The PDK used here is ASAP7 with modified .lib files: the timing, capacitance and power values were changed, while the .lef, .gds and wire RC files are unchanged. All results below are for the modified .lib, and differ from what the original PDK gives.

## config.mk

```make
export PLATFORM = asap7
export DESIGN_NAME = ram_arbiter
export DESIGN_NICKNAME = d
export VERILOG_FILES = /design/src/rtl/ram_arbiter.sv
export SDC_FILE = /design/constraint.sdc
export NUM_CORES = 1
export LEC_CHECK = 0
export ABC_CLOCK_PERIOD_IN_PS = 350
export BUFFER_PORTS_ARGS = -buffer_cell BUFx2_ASAP7_75t_R
export CAP_MARGIN = 0
export CORE_ASPECT_RATIO = 0.9
export CORE_MARGIN = 3
export CORE_UTILIZATION = 40
export CORNER = TC
export CTS_CLUSTER_DIAMETER = 20
export DETAILED_ROUTE_END_ITERATION = 12
export GPL_ROUTABILITY_DRIVEN = 0
export PLACE_DENSITY = 0.84
export SLEW_MARGIN = 40
export SYNTH_ARGS = -nofsm -noshare
export SYNTH_HDL_FRONTEND = slang
export SYNTH_SLANG_ARGS = --single-unit
export TC_NLDM_LIB_FILES = /design/modified/asap7sc7p5t_AO_RVT_TT_nldm_211120.lib /design/modified/asap7sc7p5t_INVBUF_RVT_TT_nldm_220122.lib /design/modified/asap7sc7p5t_OA_RVT_TT_nldm_211120.lib /design/modified/asap7sc7p5t_SIMPLE_RVT_TT_nldm_211120.lib /design/modified/asap7sc7p5t_SEQ_RVT_TT_nldm_220123.lib
```

## constraint.sdc

```tcl
# times in ps, capacitances in fF
create_clock -name clk -period 350 [get_ports clk]
set_clock_uncertainty 10 [all_clocks]
set_input_delay 105 -clock clk [delete_from_list [all_inputs] [get_ports clk]]
set_output_delay 105 -clock clk [all_outputs]
set_load 3 [all_outputs]
```

## src/rtl/ram_arbiter.sv

```systemverilog
// ram_arbiter
//   Two-master arbiter and sequencer for the shared single-port RAM of the
//   factorial core. Master 0 is the factorial datapath and master 1 is the
//   host/load port. At most one access is accepted per cycle. Arbitration is
//   round-robin with a bounded hold: one master keeps the RAM for at most
//   MAX_HOLD consecutive contended grants. The RAM strobes are registered,
//   and read data is routed back to the master that issued the read.
//
// Ports
//   clk, reset                   clock, asynchronous active-high reset
//   mX_req/wr/addr/wdata         master X request (held until mX_gnt)
//   mX_gnt                       request accepted this cycle (combinational)
//   mX_rvalid/rdata              read return; rdata is 0 when rvalid is 0
//   cen, wen, s_addr, s_din      registered RAM strobes, address and data
//   s_dout                       RAM read data, valid two cycles after grant
module ram_arbiter #(
  parameter int AW       = 8,
  parameter int DW       = 64,
  parameter int MAX_HOLD = 4
) (
  input  logic          clk,
  input  logic          reset,
  input  logic          m0_req,
  input  logic          m0_wr,
  input  logic [AW-1:0] m0_addr,
  input  logic [DW-1:0] m0_wdata,
  output logic          m0_gnt,
  output logic          m0_rvalid,
  output logic [DW-1:0] m0_rdata,
  input  logic          m1_req,
  input  logic          m1_wr,
  input  logic [AW-1:0] m1_addr,
  input  logic [DW-1:0] m1_wdata,
  output logic          m1_gnt,
  output logic          m1_rvalid,
  output logic [DW-1:0] m1_rdata,
  output logic          cen,
  output logic          wen,
  output logic [AW-1:0] s_addr,
  output logic [DW-1:0] s_din,
  input  logic [DW-1:0] s_dout
);

  localparam logic [3:0] HOLD = 4'(MAX_HOLD);

  // Arbitration state: last granted master (0/1) and its consecutive-grant count
  logic          r_last_gnt;
  logic [3:0]    r_streak;

  // Issue stage registers driving the RAM
  logic          r_cen;
  logic          r_wen;
  logic [AW-1:0] r_s_addr;
  logic [DW-1:0] r_s_din;
  logic          r_iss_own;

  // Read tag, aligned with s_dout
  logic          r_tag_vld;
  logic          r_tag_own;

  // Selected request
  logic          w_any;
  logic          w_sel;
  logic          w_sel_wr;
  logic [AW-1:0] w_sel_addr;
  logic [DW-1:0] w_sel_wdata;

  // Grant decision depends only on req inputs and registered state, so there
  // is no path from s_dout into either gnt.
  always_comb begin
    w_any = m0_req | m1_req;
    if (m0_req && m1_req) begin
      // Stay with the previous owner until its streak reaches the hold limit
      w_sel = (r_streak < HOLD) ? r_last_gnt : ~r_last_gnt;
    end else begin
      w_sel = m1_req;
    end
    w_sel_wr    = w_sel ? m1_wr    : m0_wr;
    w_sel_addr  = w_sel ? m1_addr  : m0_addr;
    w_sel_wdata = w_sel ? m1_wdata : m0_wdata;
  end

  assign m0_gnt = w_any & ~w_sel;
  assign m1_gnt = w_any &  w_sel;

  // Arbitration state update; uncontended grants count toward the streak too
  always_ff @(posedge clk or posedge reset) begin
    if (reset) begin
      r_last_gnt <= 1'b1;
      r_streak   <= HOLD;
    end else if (w_any) begin
      if (w_sel == r_last_gnt) begin
        r_streak <= (r_streak >= HOLD) ? HOLD : r_streak + 4'd1;
      end else begin
        r_streak   <= 4'd1;
        r_last_gnt <= w_sel;
      end
    end
  end

  // Issue stage: grant in cycle N drives the RAM during cycle N+1
  always_ff @(posedge clk or posedge reset) begin
    if (reset) begin
      r_cen     <= 1'b0;
      r_wen     <= 1'b0;
      r_s_addr  <= '0;
      r_s_din   <= '0;
      r_iss_own <= 1'b0;
    end else begin
      r_cen <= w_any;
      r_wen <= w_any & w_sel_wr;
      if (w_any) begin
        r_s_addr  <= w_sel_addr;
        r_s_din   <= w_sel_wr ? w_sel_wdata : '0;
        r_iss_own <= w_sel;
      end
    end
  end

  // Tag stage: follows an issued read by one cycle, matching RAM read latency
  always_ff @(posedge clk or posedge reset) begin
    if (reset) begin
      r_tag_vld <= 1'b0;
      r_tag_own <= 1'b0;
    end else begin
      r_tag_vld <= r_cen & ~r_wen;
      r_tag_own <= r_iss_own;
    end
  end

  assign cen    = r_cen;
  assign wen    = r_wen;
  assign s_addr = r_s_addr;
  assign s_din  = r_s_din;

  assign m0_rvalid = r_tag_vld & ~r_tag_own;
  assign m1_rvalid = r_tag_vld &  r_tag_own;
  assign m0_rdata  = m0_rvalid ? s_dout : '0;
  assign m1_rdata  = m1_rvalid ? s_dout : '0;

endmodule
```

## asap7_excerpts/config.mk

```make
# Some lines of asap7/config.mk
# The design's config.mk overrides what is set with ?=.
export DONT_USE_CELLS          = *x1p*_ASAP7* *xp*_ASAP7*
export DONT_USE_CELLS          += SDF* ICG*
export MIN_ROUTING_LAYER       ?= M2
export MIN_CLK_ROUTING_LAYER   ?= M4
export MAX_ROUTING_LAYER       ?= M7
```

## asap7_excerpts/tech.lef

```lef
# Some lines of asap7/lef/asap7_tech_1x_201209.lef
LAYER M2
  TYPE ROUTING ;
  DIRECTION HORIZONTAL ;
  WIDTH 0.018 ;
  PITCH 0.045 0.036 ;
END M2
LAYER M3
  TYPE ROUTING ;
  DIRECTION VERTICAL ;
  PITCH 0.036 ;
  WIDTH 0.018 ;
END M3
LAYER M4
  TYPE ROUTING ;
  DIRECTION HORIZONTAL ;
  PITCH 0.048 ;
  WIDTH 0.024 ;
END M4
LAYER M5
  TYPE ROUTING ;
  DIRECTION VERTICAL ;
  PITCH 0.048 ;
  WIDTH 0.024 ;
END M5
LAYER M6
  TYPE ROUTING ;
  DIRECTION HORIZONTAL ;
  PITCH 0.064 ;
  WIDTH 0.032 ;
END M6
LAYER M7
  TYPE ROUTING ;
  DIRECTION VERTICAL ;
  PITCH 0.064 ;
  WIDTH 0.032 ;
  TYPE ROUTING ;
  DIRECTION VERTICAL ;
END M7
# Some lines of asap7/lef/asap7sc7p5t_28_R_1x_220121a.lef
SITE asap7sc7p5t
  CLASS CORE ;
  SIZE 0.054 BY 0.270 ;
END asap7sc7p5t
```

## asap7_excerpts/setRC.tcl

```tcl
# Some lines of asap7/setRC.tcl
# kohm/um and fF/um, for estimates until the routed wires are extracted.
set_layer_rc -layer M2 -resistance 4.62311E-02 -capacitance 1.84542E-01
set_layer_rc -layer M3 -resistance 3.63251E-02 -capacitance 1.53955E-01
set_layer_rc -layer M4 -resistance 2.03083E-02 -capacitance 1.89434E-01
set_layer_rc -layer M5 -resistance 1.93005E-02 -capacitance 1.71593E-01
set_layer_rc -layer M6 -resistance 1.18619E-02 -capacitance 1.76146E-01
set_layer_rc -layer M7 -resistance 1.25311E-02 -capacitance 1.47030E-01
set_wire_rc -signal -resistance 3.23151E-02 -capacitance 1.73323E-01
set_wire_rc -clock -resistance 5.13971E-02 -capacitance 1.44549E-01
```

## asap7_excerpts/modified/cells.lib

```liberty
/* modified .lib: these are not the original PDK's values */
/* An excerpt, not the whole library; the values are the modified ones that the flow read. It holds,
   for a selection of cell families, the type with the most instances after synthesis of the first
   run. It also covers part of the worst setup path after synthesis of the first run. Some of that
   path's arcs have their delay table, with only the index points near the path's slews and loads.
   Where several tables fit an arc's edges, the slowest sets its delay; tables that set no delay on
   this path are left out. Further tables are examples, with their first few index points only.
   Units and nominal conditions, the same in each file, are given once. Other cells, attributes and
   tables are omitted. */
/* /design/modified/asap7sc7p5t_AO_RVT_TT_nldm_211120.lib (modified) */
library (asap7sc7p5t_AO_RVT_TT_nldm_211120) {
  delay_model : table_lookup;
  capacitive_load_unit (1,ff);
  leakage_power_unit : "1pW";
  time_unit : "1ps";
  voltage_unit : "1V";
  nom_voltage : 0.7;
  lu_table_template (delay_template_7x7_x1) {
    variable_1 : input_net_transition;
    variable_2 : total_output_net_capacitance;
  }
  power_lut_template (power_template_7x7_x1) {
    variable_1 : input_transition_time;
    variable_2 : total_output_net_capacitance;
  }
  cell (AOI21x1_ASAP7_75t_R) {
    area : 0.11664;
    pin (Y) {
      direction : output;
      function : "(!A1 * !B) + (!A2 * !B)";
      max_capacitance : 23.04;
      timing () {
        related_pin : "A2";
        timing_sense : negative_unate;
        timing_type : combinational;
        cell_fall (delay_template_7x7_x1) {
          index_1 ("20, 40");
          index_2 ("1.44, 2.88");
          values ( \
            "16.7018, 22.126", \
            "20.9742, 27.2909" \
          );
        }
      }
    }
    pin (A1) {
      direction : input;
      capacitance : 1.25715;
    }
    pin (A2) {
      direction : input;
      capacitance : 1.08852;
    }
    pin (B) {
      direction : input;
      capacitance : 1.28184;
    }
  }
  cell (AOI22x1_ASAP7_75t_R) {
    area : 0.1458;
    leakage_power () {
      value : 82.8807;
    }
    pin (Y) {
      direction : output;
      function : "(!A1 * !B1) + (!A1 * !B2) + (!A2 * !B1) + (!A2 * !B2)";
      max_capacitance : 46.08;
      internal_power () {
        related_pin : "B2";
        when : "(!A1 * !A2 * B1)";
        rise_power (power_template_7x7_x1) {
          index_1 ("5, 10");
          index_2 ("0.72, 1.44");
          values ( \
            "0.370082, 0.373574", \
            "0.362961, 0.367282" \
          );
        }
      }
    }
    pin (A1) {
      direction : input;
      capacitance : 1.21051;
    }
    pin (A2) {
      direction : input;
      capacitance : 1.36218;
    }
    pin (B1) {
      direction : input;
      capacitance : 1.10452;
    }
    pin (B2) {
      direction : input;
      capacitance : 1.26713;
    }
  }
}
/* /design/modified/asap7sc7p5t_INVBUF_RVT_TT_nldm_220122.lib (modified) */
library (asap7sc7p5t_INVBUF_RVT_TT_nldm_211120) {
  lu_table_template (delay_template_7x7_x1) {
    variable_1 : input_net_transition;
    variable_2 : total_output_net_capacitance;
  }
  cell (BUFx2_ASAP7_75t_R) {
    area : 0.0729;
    leakage_power () {
      value : 124.148;
    }
    pin (Y) {
      direction : output;
      function : "A";
      max_capacitance : 92.16;
    }
    pin (A) {
      direction : input;
      capacitance : 0.603735;
    }
  }
  cell (BUFx6f_ASAP7_75t_R) {
    area : 0.1458;
    pin (Y) {
      direction : output;
      function : "A";
      max_capacitance : 184.32;
      timing () {
        related_pin : "A";
        timing_sense : positive_unate;
        timing_type : combinational;
        cell_fall (delay_template_7x7_x1) {
          index_1 ("5, 10, 20");
          index_2 ("5.76, 11.52, 23.04");
          values ( \
            "23.5356, 28.4233, 37.1479", \
            "25.9171, 30.8147, 39.5526", \
            "30.5226, 35.4207, 44.1379" \
          );
        }
      }
    }
    pin (A) {
      direction : input;
      capacitance : 1.35924;
    }
  }
  cell (INVx1_ASAP7_75t_R) {
    area : 0.04374;
    leakage_power () {
      value : 42.4618;
    }
    pin (Y) {
      direction : output;
      function : "!A";
      max_capacitance : 46.08;
    }
    pin (A) {
      direction : input;
      capacitance : 0.557935;
    }
  }
  cell (INVx4_ASAP7_75t_R) {
    area : 0.08748;
    pin (Y) {
      direction : output;
      function : "!A";
      max_capacitance : 184.32;
      timing () {
        related_pin : "A";
        timing_sense : negative_unate;
        timing_type : combinational;
        cell_rise (delay_template_7x7_x1) {
          index_1 ("5, 10, 20");
          index_2 ("5.76, 11.52");
          values ( \
            "9.11247, 14.7069", \
            "10.8505, 16.3667", \
            "14.3516, 20.124" \
          );
        }
      }
    }
    pin (A) {
      direction : input;
      capacitance : 2.10281;
    }
  }
}
/* /design/modified/asap7sc7p5t_OA_RVT_TT_nldm_211120.lib (modified) */
library (asap7sc7p5t_OA_RVT_TT_nldm_211120) {
  lu_table_template (delay_template_7x7_x1) {
    variable_1 : input_net_transition;
    variable_2 : total_output_net_capacitance;
  }
  cell (OAI22x1_ASAP7_75t_R) {
    area : 0.1458;
    leakage_power () {
      value : 93.2503;
    }
    pin (Y) {
      direction : output;
      function : "(!A1 * !A2) + (!B1 * !B2)";
      max_capacitance : 46.08;
      timing () {
        related_pin : "B1";
        timing_sense : negative_unate;
        timing_type : combinational;
        when : "(A1 * A2 * !B2)";
        cell_rise (delay_template_7x7_x1) {
          index_1 ("10, 20, 40");
          index_2 ("0.72, 1.44, 2.88");
          values ( \
            "12.4178, 15.0357, 20.2374", \
            "14.7859, 17.4643, 22.6956", \
            "18.4666, 21.6346, 27.4371" \
          );
        }
      }
    }
    pin (A1) {
      direction : input;
      capacitance : 0.995351;
    }
    pin (A2) {
      direction : input;
      capacitance : 1.12363;
    }
    pin (B1) {
      direction : input;
      capacitance : 0.910236;
    }
    pin (B2) {
      direction : input;
      capacitance : 1.04326;
    }
  }
}
/* /design/modified/asap7sc7p5t_SIMPLE_RVT_TT_nldm_211120.lib (modified) */
library (asap7sc7p5t_SIMPLE_RVT_TT_nldm_211120) {
  lu_table_template (delay_template_7x7_x1) {
    variable_1 : input_net_transition;
    variable_2 : total_output_net_capacitance;
  }
  power_lut_template (power_template_7x7_x1) {
    variable_1 : input_transition_time;
    variable_2 : total_output_net_capacitance;
  }
  cell (AND2x2_ASAP7_75t_R) {
    area : 0.08748;
    leakage_power () {
      value : 77.8887;
    }
    pin (Y) {
      direction : output;
      function : "(A * B)";
      max_capacitance : 92.16;
      timing () {
        related_pin : "A";
        timing_sense : positive_unate;
        timing_type : combinational;
        cell_rise (delay_template_7x7_x1) {
          index_1 ("5, 10, 20");
          index_2 ("1.44, 2.88");
          values ( \
            "27.4702, 32.5357", \
            "29.1826, 34.2328", \
            "32.4461, 37.4877" \
          );
        }
      }
      internal_power () {
        related_pin : "B";
        rise_power (power_template_7x7_x1) {
          index_1 ("5, 10, 20");
          index_2 ("1.44, 2.88");
          values ( \
            "0.129572, 0.135438", \
            "0.127069, 0.132871", \
            "0.122561, 0.125928" \
          );
        }
      }
    }
    pin (A) {
      direction : input;
      capacitance : 0.579991;
    }
    pin (B) {
      direction : input;
      capacitance : 0.631586;
    }
  }
  cell (NAND2x1_ASAP7_75t_R) {
    area : 0.08748;
    leakage_power () {
      value : 53.8289;
    }
    pin (Y) {
      direction : output;
      function : "(!A) + (!B)";
      max_capacitance : 46.08;
      timing () {
        related_pin : "A";
        timing_sense : negative_unate;
        timing_type : combinational;
        cell_rise (delay_template_7x7_x1) {
          index_1 ("5, 10, 20");
          index_2 ("0.72, 1.44");
          values ( \
            "15.3581, 19.7451", \
            "17.8969, 22.4279", \
            "23.311, 27.7567" \
          );
        }
      }
    }
    pin (A) {
      direction : input;
      capacitance : 1.03969;
    }
    pin (B) {
      direction : input;
      capacitance : 1.03985;
    }
  }
  cell (NOR2x1_ASAP7_75t_R) {
    area : 0.08748;
    leakage_power () {
      value : 45.9552;
    }
    pin (Y) {
      direction : output;
      function : "(!A * !B)";
      max_capacitance : 46.08;
      timing () {
        related_pin : "A";
        timing_sense : negative_unate;
        timing_type : combinational;
        cell_rise (delay_template_7x7_x1) {
          index_1 ("5, 10");
          index_2 ("0.72, 1.44");
          values ( \
            "15.5735, 20.2814", \
            "18.0966, 22.8416" \
          );
        }
      }
    }
    pin (A) {
      direction : input;
      capacitance : 0.981333;
    }
    pin (B) {
      direction : input;
      capacitance : 0.996836;
    }
  }
  cell (OR2x2_ASAP7_75t_R) {
    area : 0.08748;
    leakage_power () {
      value : 79.5986;
    }
    pin (Y) {
      direction : output;
      function : "(A) + (B)";
      max_capacitance : 92.16;
      timing () {
        related_pin : "A";
        timing_sense : positive_unate;
        timing_type : combinational;
        cell_rise (delay_template_7x7_x1) {
          index_1 ("5, 10, 20");
          index_2 ("1.44, 2.88");
          values ( \
            "22.2412, 26.2967", \
            "24.3619, 28.4366", \
            "28.4098, 32.4319" \
          );
        }
      }
    }
    pin (A) {
      direction : input;
      capacitance : 0.486448;
    }
    pin (B) {
      direction : input;
      capacitance : 0.499933;
    }
  }
  cell (TIEHIx1_ASAP7_75t_R) {
    area : 0.04374;
    leakage_power () {
      value : 0.464721;
    }
    pin (H) {
      direction : output;
      function : "1";
    }
  }
  cell (XNOR2x1_ASAP7_75t_R) {
    area : 0.17496;
    leakage_power () {
      value : 155.673;
    }
    pin (Y) {
      direction : output;
      function : "(A * B) + (!A * !B)";
      max_capacitance : 46.08;
      timing () {
        related_pin : "A";
        timing_sense : positive_unate;
        timing_type : combinational;
        when : "B";
        cell_fall (delay_template_7x7_x1) {
          index_1 ("40, 80");
          index_2 ("0.72, 1.44, 2.88");
          values ( \
            "47.8485, 51.7402, 59.0928", \
            "60.3835, 64.6484, 72.287" \
          );
        }
      }
    }
    pin (A) {
      direction : input;
      capacitance : 1.53476;
    }
    pin (B) {
      direction : input;
      capacitance : 1.53151;
    }
  }
}
/* /design/modified/asap7sc7p5t_SEQ_RVT_TT_nldm_220123.lib (modified) */
library (asap7sc7p5t_SEQ_RVT_TT_nldm_220123) {
  lu_table_template (delay_template_7x7) {
    variable_1 : input_net_transition;
    variable_2 : total_output_net_capacitance;
  }
  power_lut_template (passive_power_template_7x1) {
    variable_1 : input_transition_time;
  }
  cell (DFFASRHQNx1_ASAP7_75t_R) {
    area : 0.37908;
    leakage_power () {
      value : 222.187;
    }
    pin (QN) {
      direction : output;
      function : "IQN";
      max_capacitance : 46.08;
      timing () {
        related_pin : "CLK";
        timing_sense : non_unate;
        timing_type : rising_edge;
        cell_fall (delay_template_7x7) {
          index_1 ("5, 10, 20");
          index_2 ("2.88, 5.76");
          values ( \
            "88.7253, 106.452", \
            "91.0079, 108.734", \
            "95.4442, 113.174" \
          );
        }
      }
    }
    pin (CLK) {
      direction : input;
      capacitance : 0.398093;
      internal_power () {
        when : "(!D * !RESETN * !SETN * !QN)";
        rise_power (passive_power_template_7x1) {
          index_1 ("5, 10, 20");
          values ( \
            "0.216281, 0.213927, 0.209975" \
          );
        }
      }
    }
    pin (D) {
      direction : input;
      capacitance : 0.483044;
    }
    pin (RESETN) {
      direction : input;
      capacitance : 0.636219;
    }
    pin (SETN) {
      direction : input;
      capacitance : 0.928327;
    }
    ff (IQN,IQNN) {
      clear : "!SETN";
      clocked_on : "CLK";
      next_state : "!D";
      preset : "!RESETN";
    }
  }
}
```

# results with the modified .lib
Word-level counts from Yosys, hierarchy flattened
Index checks and enable logic that the tools add are counted.
{"block": "word_totals", "ff_bits": 82, "inputBits": 214, "elab_cells": 37}
{"block": "classes", "add_sub_neg": 1, "order_cmp": 2, "n_eq_ne": 1, "mux": 10, "bitwise": 12, "n_reduce_logical": 2}
{"operator": "two-way mux 64 bit", "count": 4}
{"operator": "two-way mux 4 bit", "count": 2}
{"operator": "two-way mux 8 bit", "count": 1}
{"operator": "AND 1 bit", "count": 6}
{"operator": "NOT 1 bit", "count": 5}
{"operator": "adder 4 x 1 -> 4 bit, second input constant", "count": 1}
{"operator": ">= comparator 4 x 3 -> 1 bit, second input constant", "count": 1}
{"operator": "< comparator 4 x 3 -> 1 bit, second input constant", "count": 1}
{"operator": "two-way mux 1 bit", "count": 3}
{"operator": "AND reduction 2 bit", "count": 1}
{"operator": "== test 1 bit", "count": 1}
{"operator": "logical AND 1 bit", "count": 1}
{"operator": "OR 1 bit", "count": 1}

Logic depth before layout (Yosys ltp)
Gate-level depths: netlist of the first run.
{"block": "logic_depth", "ltp_word": 6, "depth_mapped": 8, "depth_no_buf": 5}

Worst setup path after synthesis of the first run
OpenSTA, ideal clock, no wires.
{"block": "synth_timing", "path_kind": "flip-flop to flip-flop", "start": "register r_last_gnt", "end": "register r_s_din[25] (netlist: s_din[25])", "t_arrival_ps": 356.6, "t_required_ps": 303.5, "setup_slack_ps": -53.1, "path_stages_with_launch": 9, "n_path_buf": 3, "path_cell_list": "DFFASRHQNx1 > XNOR2x1 > AO21x1 > BUFx6f > INVx4 > AOI21x1 > BUFx10 > BUFx12f > OAI22x1"}
{"block": "synth_via", "elab_chain_cells": 5}
{"item": "start, declared", "line": "47", "rtl": "logic r_last_gnt;"}
{"item": "start signal, assigned", "line": "96", "rtl": "r_last_gnt <= w_sel;"}
{"item": "NOT 1 bit", "line": "74", "rtl": "w_sel = (r_streak < HOLD) ? r_last_gnt : ~r_last_gnt;"}
{"item": "two-way mux 1 bit *", "line": "74"}
{"item": "two-way mux 1 bit *", "line": "72", "rtl": "if (m0_req && m1_req) begin"}
{"item": "two-way mux 64 bit / two-way mux 1 bit (equally long branches)", "line": "80, 78"}
{"item": "two-way mux 64 bit *", "line": "114", "rtl": "r_s_din <= w_sel_wr ? w_sel_wdata : '0;"}
{"item": "end signal, assigned", "line": "114"}
{"item": "end, declared", "line": "54", "rtl": "logic [DW-1:0] r_s_din;"}
Every way passes the cells marked *; elsewhere a longest branch is shown, timed or not.
A chain may end at the register's enable or synchronous reset.

Worst setup path after layout of the first run
{"block": "layout_timing", "start": "register r_tag_own", "end": "output port m1_rdata[33]"}
{"block": "layout_via", "elab_chain_cells": 2}
{"item": "start, declared", "line": "59", "rtl": "logic r_tag_own;"}
{"item": "start signal, assigned", "line": "127", "rtl": "r_tag_own <= r_iss_own;"}
{"item": "AND 1 bit", "line": "137", "rtl": "assign m1_rvalid = r_tag_vld & r_tag_own;"}
{"item": "two-way mux 64 bit", "line": "139", "rtl": "assign m1_rdata = m1_rvalid ? s_dout : '0;"}
{"item": "end, declared", "line": "36", "rtl": "output logic [DW-1:0] m1_rdata,"}
No other way between the ends.

Use of the excerpt's cells after synthesis of the first run
{"cell": "AND2x2", "count": 131, "area_um2": 11.460}
{"cell": "INVx1", "count": 83, "area_um2": 3.630}
{"cell": "DFFASRHQNx1", "count": 81, "area_um2": 30.705}
{"cell": "AOI22x1", "count": 64, "area_um2": 9.331}
{"cell": "OAI22x1", "count": 64, "area_um2": 9.331}
{"cell": "BUFx2", "count": 45, "area_um2": 3.280}
{"cell": "NOR2x1", "count": 9, "area_um2": 0.787}
{"cell": "XNOR2x1", "count": 1, "area_um2": 0.175}
{"cell": "BUFx6f", "count": 1, "area_um2": 0.146}
{"cell": "AOI21x1", "count": 1, "area_um2": 0.117}
{"cell": "INVx4", "count": 1, "area_um2": 0.087}
{"cell": "NAND2x1", "count": 1, "area_um2": 0.087}
{"cell": "OR2x2", "count": 1, "area_um2": 0.087}
{"cell": "TIEHIx1", "count": 1, "area_um2": 0.044}
{"cell": "other types (15)", "count": 101, "area_um2": 10.979}
{"cell": "total", "count": 585, "area_um2": 80.248}

Slew, load and delay along the worst setup path after synthesis of the first run
OpenSTA, ideal clock, no wires.
{"block": "synth_path_start", "path_kind": "flip-flop to flip-flop", "launch_clock_arrival_ps": 0.0}
{"cell": "DFFASRHQNx1", "arc": "CLK to QN", "edges": "rise to fall", "input_transition_ps": 0.0, "output_load_fF": 4.74, "arc_delay_ps": 97.9}
{"cell": "XNOR2x1", "arc": "A to Y", "edges": "fall to fall", "input_transition_ps": 65.9, "output_load_fF": 2.16, "arc_delay_ps": 63.9}
{"cell": "AO21x1", "arc": "A2 to Y", "edges": "fall to fall", "input_transition_ps": 46.2, "output_load_fF": 1.36, "arc_delay_ps": 40.2}
{"cell": "BUFx6f", "arc": "A to Y", "edges": "fall to fall", "input_transition_ps": 18.6, "output_load_fF": 7.14, "arc_delay_ps": 31.1}
{"cell": "INVx4", "arc": "A to Y", "edges": "fall to rise", "input_transition_ps": 16.8, "output_load_fF": 8.02, "arc_delay_ps": 15.5}
{"cell": "AOI21x1", "arc": "A2 to Y", "edges": "rise to fall", "input_transition_ps": 20.4, "output_load_fF": 1.97, "arc_delay_ps": 18.8}
{"cell": "BUFx10", "arc": "A to Y", "edges": "fall to fall", "input_transition_ps": 23.8, "output_load_fF": 17.78, "arc_delay_ps": 44.4}
{"cell": "BUFx12f", "arc": "A to Y", "edges": "fall to fall", "input_transition_ps": 26.0, "output_load_fF": 9.26, "arc_delay_ps": 32.3}
{"cell": "OAI22x1", "arc": "B1 to Y", "edges": "fall to rise", "input_transition_ps": 14.6, "output_load_fF": 0.48, "arc_delay_ps": 12.6}
{"block": "synth_path_end", "t_arrival_ps": 356.6, "t_required_ps": 303.5, "setup_slack_ps": -53.1}

# results with the modified .lib
==> flow_summary.json, run 1 <==
{
  "status": "complete, but fails checks",
  "violations": "negative setup slack",
  "cp.buffers_inverters": 2,
  "synth_async_sr_flop_share_pct": 100,
  "drive_gt1_share_pct": 61.1,
  "drtIter0Drc": 190,
  "grt_use_total_pct": 10.8,
  "p_switching_uw": 683,
  "post-route-drc-count": 0,
  "clkTransAtPathRegs_ps": 35,
  "switching_share_pct": 45.2,
  "die-area_um2": 407,
  "drt_wl_total_um": 4080,
  "routedWlPerCell_um": 3.21,
  "core_area_um2": 193,
  "power.share.combinational_pct": 69.7,
  "critPathMaxFanout": 16,
  "crit_slowest_cell": "DFFASRHQNx1",
  "synth_area_um2": 80.2,
  "fmax_mhz": 2020,
  "overflow": 0,
  "slowest_delay_ps": 100,
  "mostFrequentLayoutCell": "BUFx2",
  "p_int_uw": 828,
  "nets": 1387,
  "p_leak_nw": 107,
  "min_period_over_period_pct": 141,
  "rows": 48,
  "synth_warnings": 1,
  "crit_required_ps": 235,
  "rsz0062_at_grt": "true",
  "p_clk_share_pct": 11.5,
  "start_util_pct": 41.5,
  "diodes": 0,
  "wl_m3_um": 1680,
  "cp.arrival_ps": 379,
  "ios": 420,
  "path_cells": "NOR2x2, BUFx8, AND2x2, BUFx2",
  "avgViaCountPerCell": 6.82,
  "setup_ws_ps": -144,
  "peakVddDrop_uv": 4130,
  "synth_seq_cells": 81,
  "crit_type": "register to primary output",
  "grt_pass1_wl_um": 5310,
  "cts_tree": "built",
  "wl_m4_um": 841,
  "io_buffers": 419,
  "slew_viol_final": 0,
  "max-clock-path-buffers": 2,
  "slew_headroom_pct": 43.5,
  "fp.dieH_um": 19.4,
  "dp_hpwl_um": 3110,
  "htreeDepth": 3,
  "maxCapViolations": 0,
  "synth_cells": 585,
  "cts_sinks": 81,
  "yosysSeqAreaShare_pct": 38.3,
  "cts_buffers": 9,
  "place_area_um2": 117,
  "power_frac_seq_pct": 18.8,
  "yosys_most_used_dff": "DFFASRHQNx1",
  "n_fill_cell": 790,
  "worst_pin_slew_ps": 181,
  "grt_pass1_vias": 7805,
  "worstSetupStartpointType": "register",
  "clock_latency_ps": 87,
  "most-common-layout-cells": "BUFx2 (251), BUFx3 (198), AND2x2 (114)",
  "first_pass_iters": 4,
  "ys_types": 29,
  "area_growth_pct": 73.4,
  "whs_ps": 19.2,
  "setup_viol": 205,
  "ant_nets": 0,
  "syn_area_per_cell_um2": 0.137,
  "finalSetupTns_ps": -21176,
  "hold_buffers": 0,
  "vias": 8685,
  "final_util_pct": 72.0,
  "p_per_area_nw_per_um2": 10900,
  "wl_m2_um": 1060,
  "die_width_um": 20.9,
  "final_cell_area_um2": 139,
  "grt_max_degree": 53,
  "cts_root_buffer": "BUFx4",
  "critPathTopFamily": "flip-flops",
  "min_path_type": "input port to asynchronous set/reset pin",
  "cp-end-kind": "primary output",
  "min_period_ps": 494,
  "finalHoldViolations": 0
}
==> synthesized netlist by cell type, types with 6 or more instances <==
cell         instances  area, µm²
AOI22x1             64       9.33
BUFx3                6      0.525
NOR2x1               9      0.787
AO221x1             11       1.60
INVx1               83       3.63
DFFASRHQNx1         81       30.7
AND2x2             131       11.5
BUFx12f              6       1.57
OAI22x1             64       9.33
AND3x1              65       5.69
BUFx2               45       3.28
==> cell families after synthesis <==
family	after synthesis	share of synthesized area, %
AND/OR/NAND/NOR	208	22.7
AO/OA/AOI/OAI	149	26.7
buffers and inverters	144	11.8
flip-flops	81	38.3
XOR/XNOR	2	0.418
other	1	0.0545
==> repair_timing <==
| item | CTS | global route |
|---|---|---|
| gates cloned | 19 | 6 |
| endpoints found under the setup margin | 201 | 277 |
| setup buffers | 10 | 66 |
| pin swaps | 36 | 14 |
| resized for setup | 212 | 119 |
==> worst paths after layout <==
path                               from            to  slack, ps  cells after the start
setup / recovery              r_tag_own  m1_rdata[33]       -144                      4
hold / removal                    reset     s_din[56]         19                      2
setup reg to reg            r_streak[2]      s_din[8]        -84                     10
hold reg to reg               r_iss_own     r_tag_own         58                      1
max in group asynchronous         reset     s_din[29]        193                      3
min in group clk           m0_wdata[55]     s_din[55]         19                      3
==> cell type report <==
| cell class | count | area, µm² | area share (%) |
|---|---|---|---|
| timing repair buffer | 555 | 54.9 | 39.5 |
| inverter | 85 | 3.89 | 2.80 |
| clock buffer | 10 | 1.36 | 0.975 |
| tie | 81 | 3.54 | 2.55 |
| sequential | 81 | 30.7 | 22.1 |
| tap | 96 | 2.80 | 2.01 |
| timing repair inverter | 1 | 0.0875 | 0.0629 |
| clock inverter | 5 | 0.423 | 0.304 |
| multi-input combinational | 359 | 41.4 | 29.8 |
==> layer usage <==
metal  up-vias  global-route usage, %  share of wire (%)
M4         278                   10.7                 21
M6           6                      0              0.073
M5           8                   8.57                 12
M3         847                   18.3                 41
M2        4470                   16.9                 26
M1        3076                      -                  -
M7           -                      0                  0
==> power groups by stage <==
stage               logic, mW  clock network, mW  registers (mW)
floorplan               0.529                  0           0.290
global placement        0.752                  0           0.294
detailed placement      0.758                  0           0.295
CTS                     0.903              0.175           0.290
global route             1.09              0.184           0.287
finish                   1.05              0.174           0.284
==> registers in the layout, indices dropped and copies added, names as in the netlist <==
signal,count
r_last_gnt,1
r_iss_own,1
r_streak,3
wen,1
r_tag_vld,1
cen,1
r_tag_own,1
s_din,64
s_addr,8
==> stage by stage <==
step / power (mW) / cells / setup slack [ps]
after floorplan: 0.819 / 665 / -50.2
after global placement: 1.05 / 1161 / -34.4
after detailed placement: 1.05 / 1161 / -35.8
after CTS: 1.37 / 1205 / -137
after global routing: 1.56 / 1273 / -153
final: 1.51 / 1273 / -144
Note: power is estimated with default switching activity, not from simulation.
==> inputs of run 2 (changes only) <==
--- a/config.mk
+++ b/config.mk
@@ -15,7 +15,9 @@
 export CTS_CLUSTER_DIAMETER = 20
 export DETAILED_ROUTE_END_ITERATION = 12
 export GPL_ROUTABILITY_DRIVEN = 0
+export HOLD_SLACK_MARGIN = 6.0
 export PLACE_DENSITY = 0.84
+export SKIP_CTS_REPAIR_TIMING = 1
 export SLEW_MARGIN = 40
 export SYNTH_ARGS = -nofsm -noshare
 export SYNTH_HDL_FRONTEND = slang
# results with the modified .lib
==> flow_summary.json, run 2 (synthesis results as in run 1) <==
{
  "max-clock-path-buffers": 2,
  "r2r_start": "r_last_gnt",
  "instances_no_fill": 1264,
  "overflow": 0,
  "peakVddDrop_uv": 3440,
  "setup_viol": 197,
  "ant_nets": 0,
  "fp.dieH_um": 19.4,
  "dp_cells": 1161,
  "avgViaCountPerCell": 6.65,
  "largest_register_ffs": 64,
  "violations": "negative setup slack",
  "critPathMaxFanout": 16,
  "nets": 1378,
  "io_buffers": 419,
  "min_path_type": "input port to asynchronous set/reset pin",
  "clkTransAtPathRegs_ps": 33,
  "grtUsagem2_pct": 14.7,
  "cts_root_buffer": "BUFx4",
  "busiest_layer": "M3",
  "cts_tree": "built",
  "first_pass_iters": 4,
  "grt_use_total_pct": 9.90,
  "cp-end-kind": "primary output",
  "die_width_um": 20.9,
  "worstSetupStartpointType": "register",
  "drtIter0Drc": 242,
  "slew_headroom_pct": 46.0,
  "vias": 8400,
  "die-area_um2": 407,
  "drt_wl_total_um": 3890,
  "grt_max_degree": 66,
  "min_period_over_period_pct": 138,
  "cts_buffers": 9,
  "cp.arrival_ps": 368,
  "p_leak_nw": 97.7,
  "reg2reg_depth": 9,
  "setup_ws_ps": -133,
  "p_per_area_nw_per_um2": 10600,
  "final_util_pct": 69.7,
  "routedWlPerCell_um": 3.08,
  "crit_required_ps": 235,
  "area_growth_pct": 67.7,
  "worst_pin_slew_ps": 173,
  "start_util_pct": 41.5,
  "finalHoldViolations": 0,
  "cts_sinks": 81,
  "most-common-layout-cells": "BUFx2 (280), BUFx3 (194), AND2x2 (106)",
  "fmax_mhz": 2070,
  "status": "complete, but fails checks",
  "ios": 420,
  "slew_viol_final": 0,
  "grt_pass1_vias": 7318,
  "core_area_um2": 193,
  "grt_pass1_wl_um": 4870,
  "mostFrequentLayoutCell": "BUFx2",
  "rows": 48,
  "grt_util_m4_pct": 11.4,
  "regToRegSetupSlack_ps": -98,
  "min_period_ps": 483,
  "post-route-drc-count": 0,
  "r2r-end": "s_din[28]",
  "diodes": 0,
  "m3_usage_pct": 16.5,
  "clock_latency_ps": 88,
  "htreeDepth": 3,
  "crit_type": "register to primary output",
  "n_fill_cell": 868,
  "drive_gt1_share_pct": 60.8,
  "maxCapViolations": 0,
  "rsz0062_at_grt": "true",
  "dp_hpwl_um": 3110
}
-- run 2: changes by cell type in the layout (fill, tap and decap cells not counted), sizes merged --
cell and change:
BUF -9
-- run 2: where the power goes --
part	total, mW	internal (mW)	switching [mW]
sequential	0.284	0.243	0.0414
combinational	0.974	0.449	0.526
clock	0.173	0.0789	0.0937
-- run 2: critical path, cell delays in order (launching register included) --
cell         delay (ps)
DFFASRHQNx1          95
NOR2x2               44
BUFx6f               40
BUFx16f              33
AND2x2               35
BUFx3                29
-- run 2: how the worst max path moves through the flow --
stage / start / to / slack, ps / cells after the start
floorplan: r_last_gnt / s_din[25] / -50 / 8
global placement: r_streak[2] / m0_gnt / -34 / 4
detailed placement: r_tag_vld / m1_rdata[20] / -36 / 4
CTS: r_tag_vld / m1_rdata[20] / -139 / 4
global route: r_tag_vld / m1_rdata[53] / -147 / 5
finish: r_tag_vld / m1_rdata[31] / -133 / 5
-- run 2: cell type report --
type,instances,area (µm²),share of cell area [%]
Timing Repair Buffer,546,50.1,37.2
Inverter,85,3.89,2.89
Clock inverter,5,0.423,0.314
Multi-Input combinational cell,359,41.7,31.0
Tap cell,96,2.80,2.08
Tie cell,81,3.54,2.63
Timing Repair inverter,1,0.0875,0.0650
Sequential cell,81,30.7,22.8
Clock buffer,10,1.36,1.01
-- run 2: layer usage --
| layer | vias up | wire length (µm) |
|---|---|---|
| M1 | 3059 | - |
| M2 | 4286 | 992 |
| M3 | 767 | 1570 |
| M4 | 264 | 828 |
| M5 | 12 | 500 |
| M6 | 12 | 0 |
| M7 | - | 0 |
-- run 2: per-stage QoR --
step,power (mW),hold slack [ps],setup WS (ps),area (µm²),TNS (ps)
after floorplan,0.819,57.9,-50.2,85.1,-3027
after global routing,1.48,13.8,-147,135,-24084
final,1.43,20.2,-133,135,-21475
after CTS,1.22,18.2,-139,119,-18356
after global placement,1.05,59.2,-34.4,117,-4249
after detailed placement,1.05,60.0,-35.8,117,-4711
==> inputs of run 3 (changes only) <==
--- a/config.mk
+++ b/config.mk
@@ -14,11 +14,10 @@
 export CORNER = TC
 export CTS_CLUSTER_DIAMETER = 20
 export DETAILED_ROUTE_END_ITERATION = 12
-export GPL_ROUTABILITY_DRIVEN = 0
 export HOLD_SLACK_MARGIN = 6.0
 export PLACE_DENSITY = 0.84
+export RECOVER_POWER = 25
 export SKIP_CTS_REPAIR_TIMING = 1
-export SLEW_MARGIN = 40
 export SYNTH_ARGS = -nofsm -noshare
 export SYNTH_HDL_FRONTEND = slang
 export SYNTH_SLANG_ARGS = --single-unit
# results with the modified .lib
==> flow_summary.json, run 3 (synthesis results as in run 1) <==
{
  "grt_use_total_pct": 9.90,
  "wl_m3_um": 1570,
  "critPathMaxFanout": 16,
  "instances_no_fill": 1264,
  "final_cell_area_um2": 135,
  "cts_root_buffer": "BUFx4",
  "violations": "negative setup slack",
  "largest_register_ffs": 64,
  "wl_m4_um": 828,
  "diodes": 0,
  "finalSetupTns_ps": -21475,
  "crit_required_ps": 235,
  "n_fill_cell": 869,
  "rsz0062_at_grt": "true",
  "drt_wl_total_um": 3890,
  "place_area_um2": 117,
  "routabilityCongestion": 0.581,
  "grt_max_degree": 66,
  "slew_headroom_pct": 22.7,
  "status": "complete, but fails checks",
  "ant_nets": 0,
  "area_growth_pct": 67.7,
  "grt_pass1_wl_um": 4870,
  "io_buffers": 419,
  "min_period_over_period_pct": 138,
  "cts_tree": "built",
  "post-route-drc-count": 0,
  "crit_type": "register to primary output",
  "drtIter0Drc": 242,
  "fmax_mhz": 2070,
  "min_path_type": "input port to register",
  "core_area_um2": 193,
  "max-clock-path-buffers": 2,
  "htreeDepth": 3,
  "ios": 420,
  "worstSetupStartpointType": "register",
  "cp-end-kind": "primary output",
  "slew_viol_final": 0,
  "final_util_pct": 69.7,
  "regArea_um2": 30.7,
  "cts_sinks": 81,
  "p_leak_nw": 97.7,
  "grt_pass1_vias": 7318,
  "whs_ps": 20.8,
  "drive_gt1_share_pct": 60.7,
  "routedWlPerCell_um": 3.08,
  "vias": 8400,
  "mostFrequentLayoutCell": "BUFx2",
  "clkTransAtPathRegs_ps": 35,
  "finalHoldViolations": 0,
  "p_per_area_nw_per_um2": 10600,
  "setup_ws_ps": -133,
  "overflow": 0,
  "regToRegSetupSlack_ps": -98,
  "die-area_um2": 407,
  "cts_buffers": 9,
  "dp_hpwl_um": 3110,
  "setup_viol": 197,
  "dp_cells": 1161,
  "rows": 48,
  "multi_input_area_um2": 41.7,
  "cp.arrival_ps": 368,
  "peakVddDrop_uv": 3440,
  "worst_pin_slew_ps": 248,
  "maxCapViolations": 0,
  "start_util_pct": 41.5,
  "fp.dieH_um": 19.4,
  "avgViaCountPerCell": 6.65,
  "most-common-layout-cells": "BUFx2 (280), BUFx3 (194), AND2x2 (106), INVx1 (82)",
  "min_period_ps": 483,
  "clock_latency_ps": 88,
  "die_width_um": 20.9,
  "nets": 1378,
  "first_pass_iters": 4,
  "wl_m2_um": 992
}
## run 3: final cells by class
cell class | count | area share [%]
timing repair buffer | 546 | 37.2
multi-input combinational | 359 | 31.0
sequential | 81 | 22.8
inverter | 85 | 2.88
tie | 81 | 2.63
tap | 96 | 2.08
clock buffer | 10 | 1.01
clock inverter | 5 | 0.314
timing repair inverter | 1 | 0.0650
## run 3: worst paths after layout
| kind | start | end | cells past startpoint |
|---|---|---|---|
| min in group asynchronous | reset | s_din[56] | 2 |
| worst max register to register | r_last_gnt | s_din[28] | 9 |
| worst min register to register | r_iss_own | r_tag_own | 1 |
| max in group asynchronous | reset | s_din[16] | 3 |
| worst min-delay path | m0_wdata[3] | s_din[3] | 3 |
| worst max-delay path | r_tag_vld | m1_rdata[31] | 5 |
## run 3: per-layer routing
layer  GRT usage, %  vias up
M4             11.4      264
M2             14.7     4286
M5             7.55       12
M3             16.5      767
M7                0        -
M1                -     3059
M6                0       12
## run 3: stage by stage
stage,worst slack (ps),total power [mW]
finish,-133,1.43
global route,-147,1.48
CTS,-139,1.22
detailed placement,-35.8,1.05
global placement,-34.4,1.05
floorplan,-50.2,0.819
## run 3: worst max-delay path, stage by stage, from the launching register on
cell,delay (ps)
DFFASRHQNx1,95
NOR2x2,44
BUFx6f,40
BUFx16f,33
AND2x2,35
BUFx3,29
## run 3: power by group
| part | internal [mW] | total [mW] | switching, mW |
|---|---|---|---|
| registers | 0.243 | 0.284 | 0.0414 |
| clock network | 0.0789 | 0.173 | 0.0937 |
| logic | 0.449 | 0.974 | 0.525 |
| total | 0.770 | 1.43 | 0.661 |
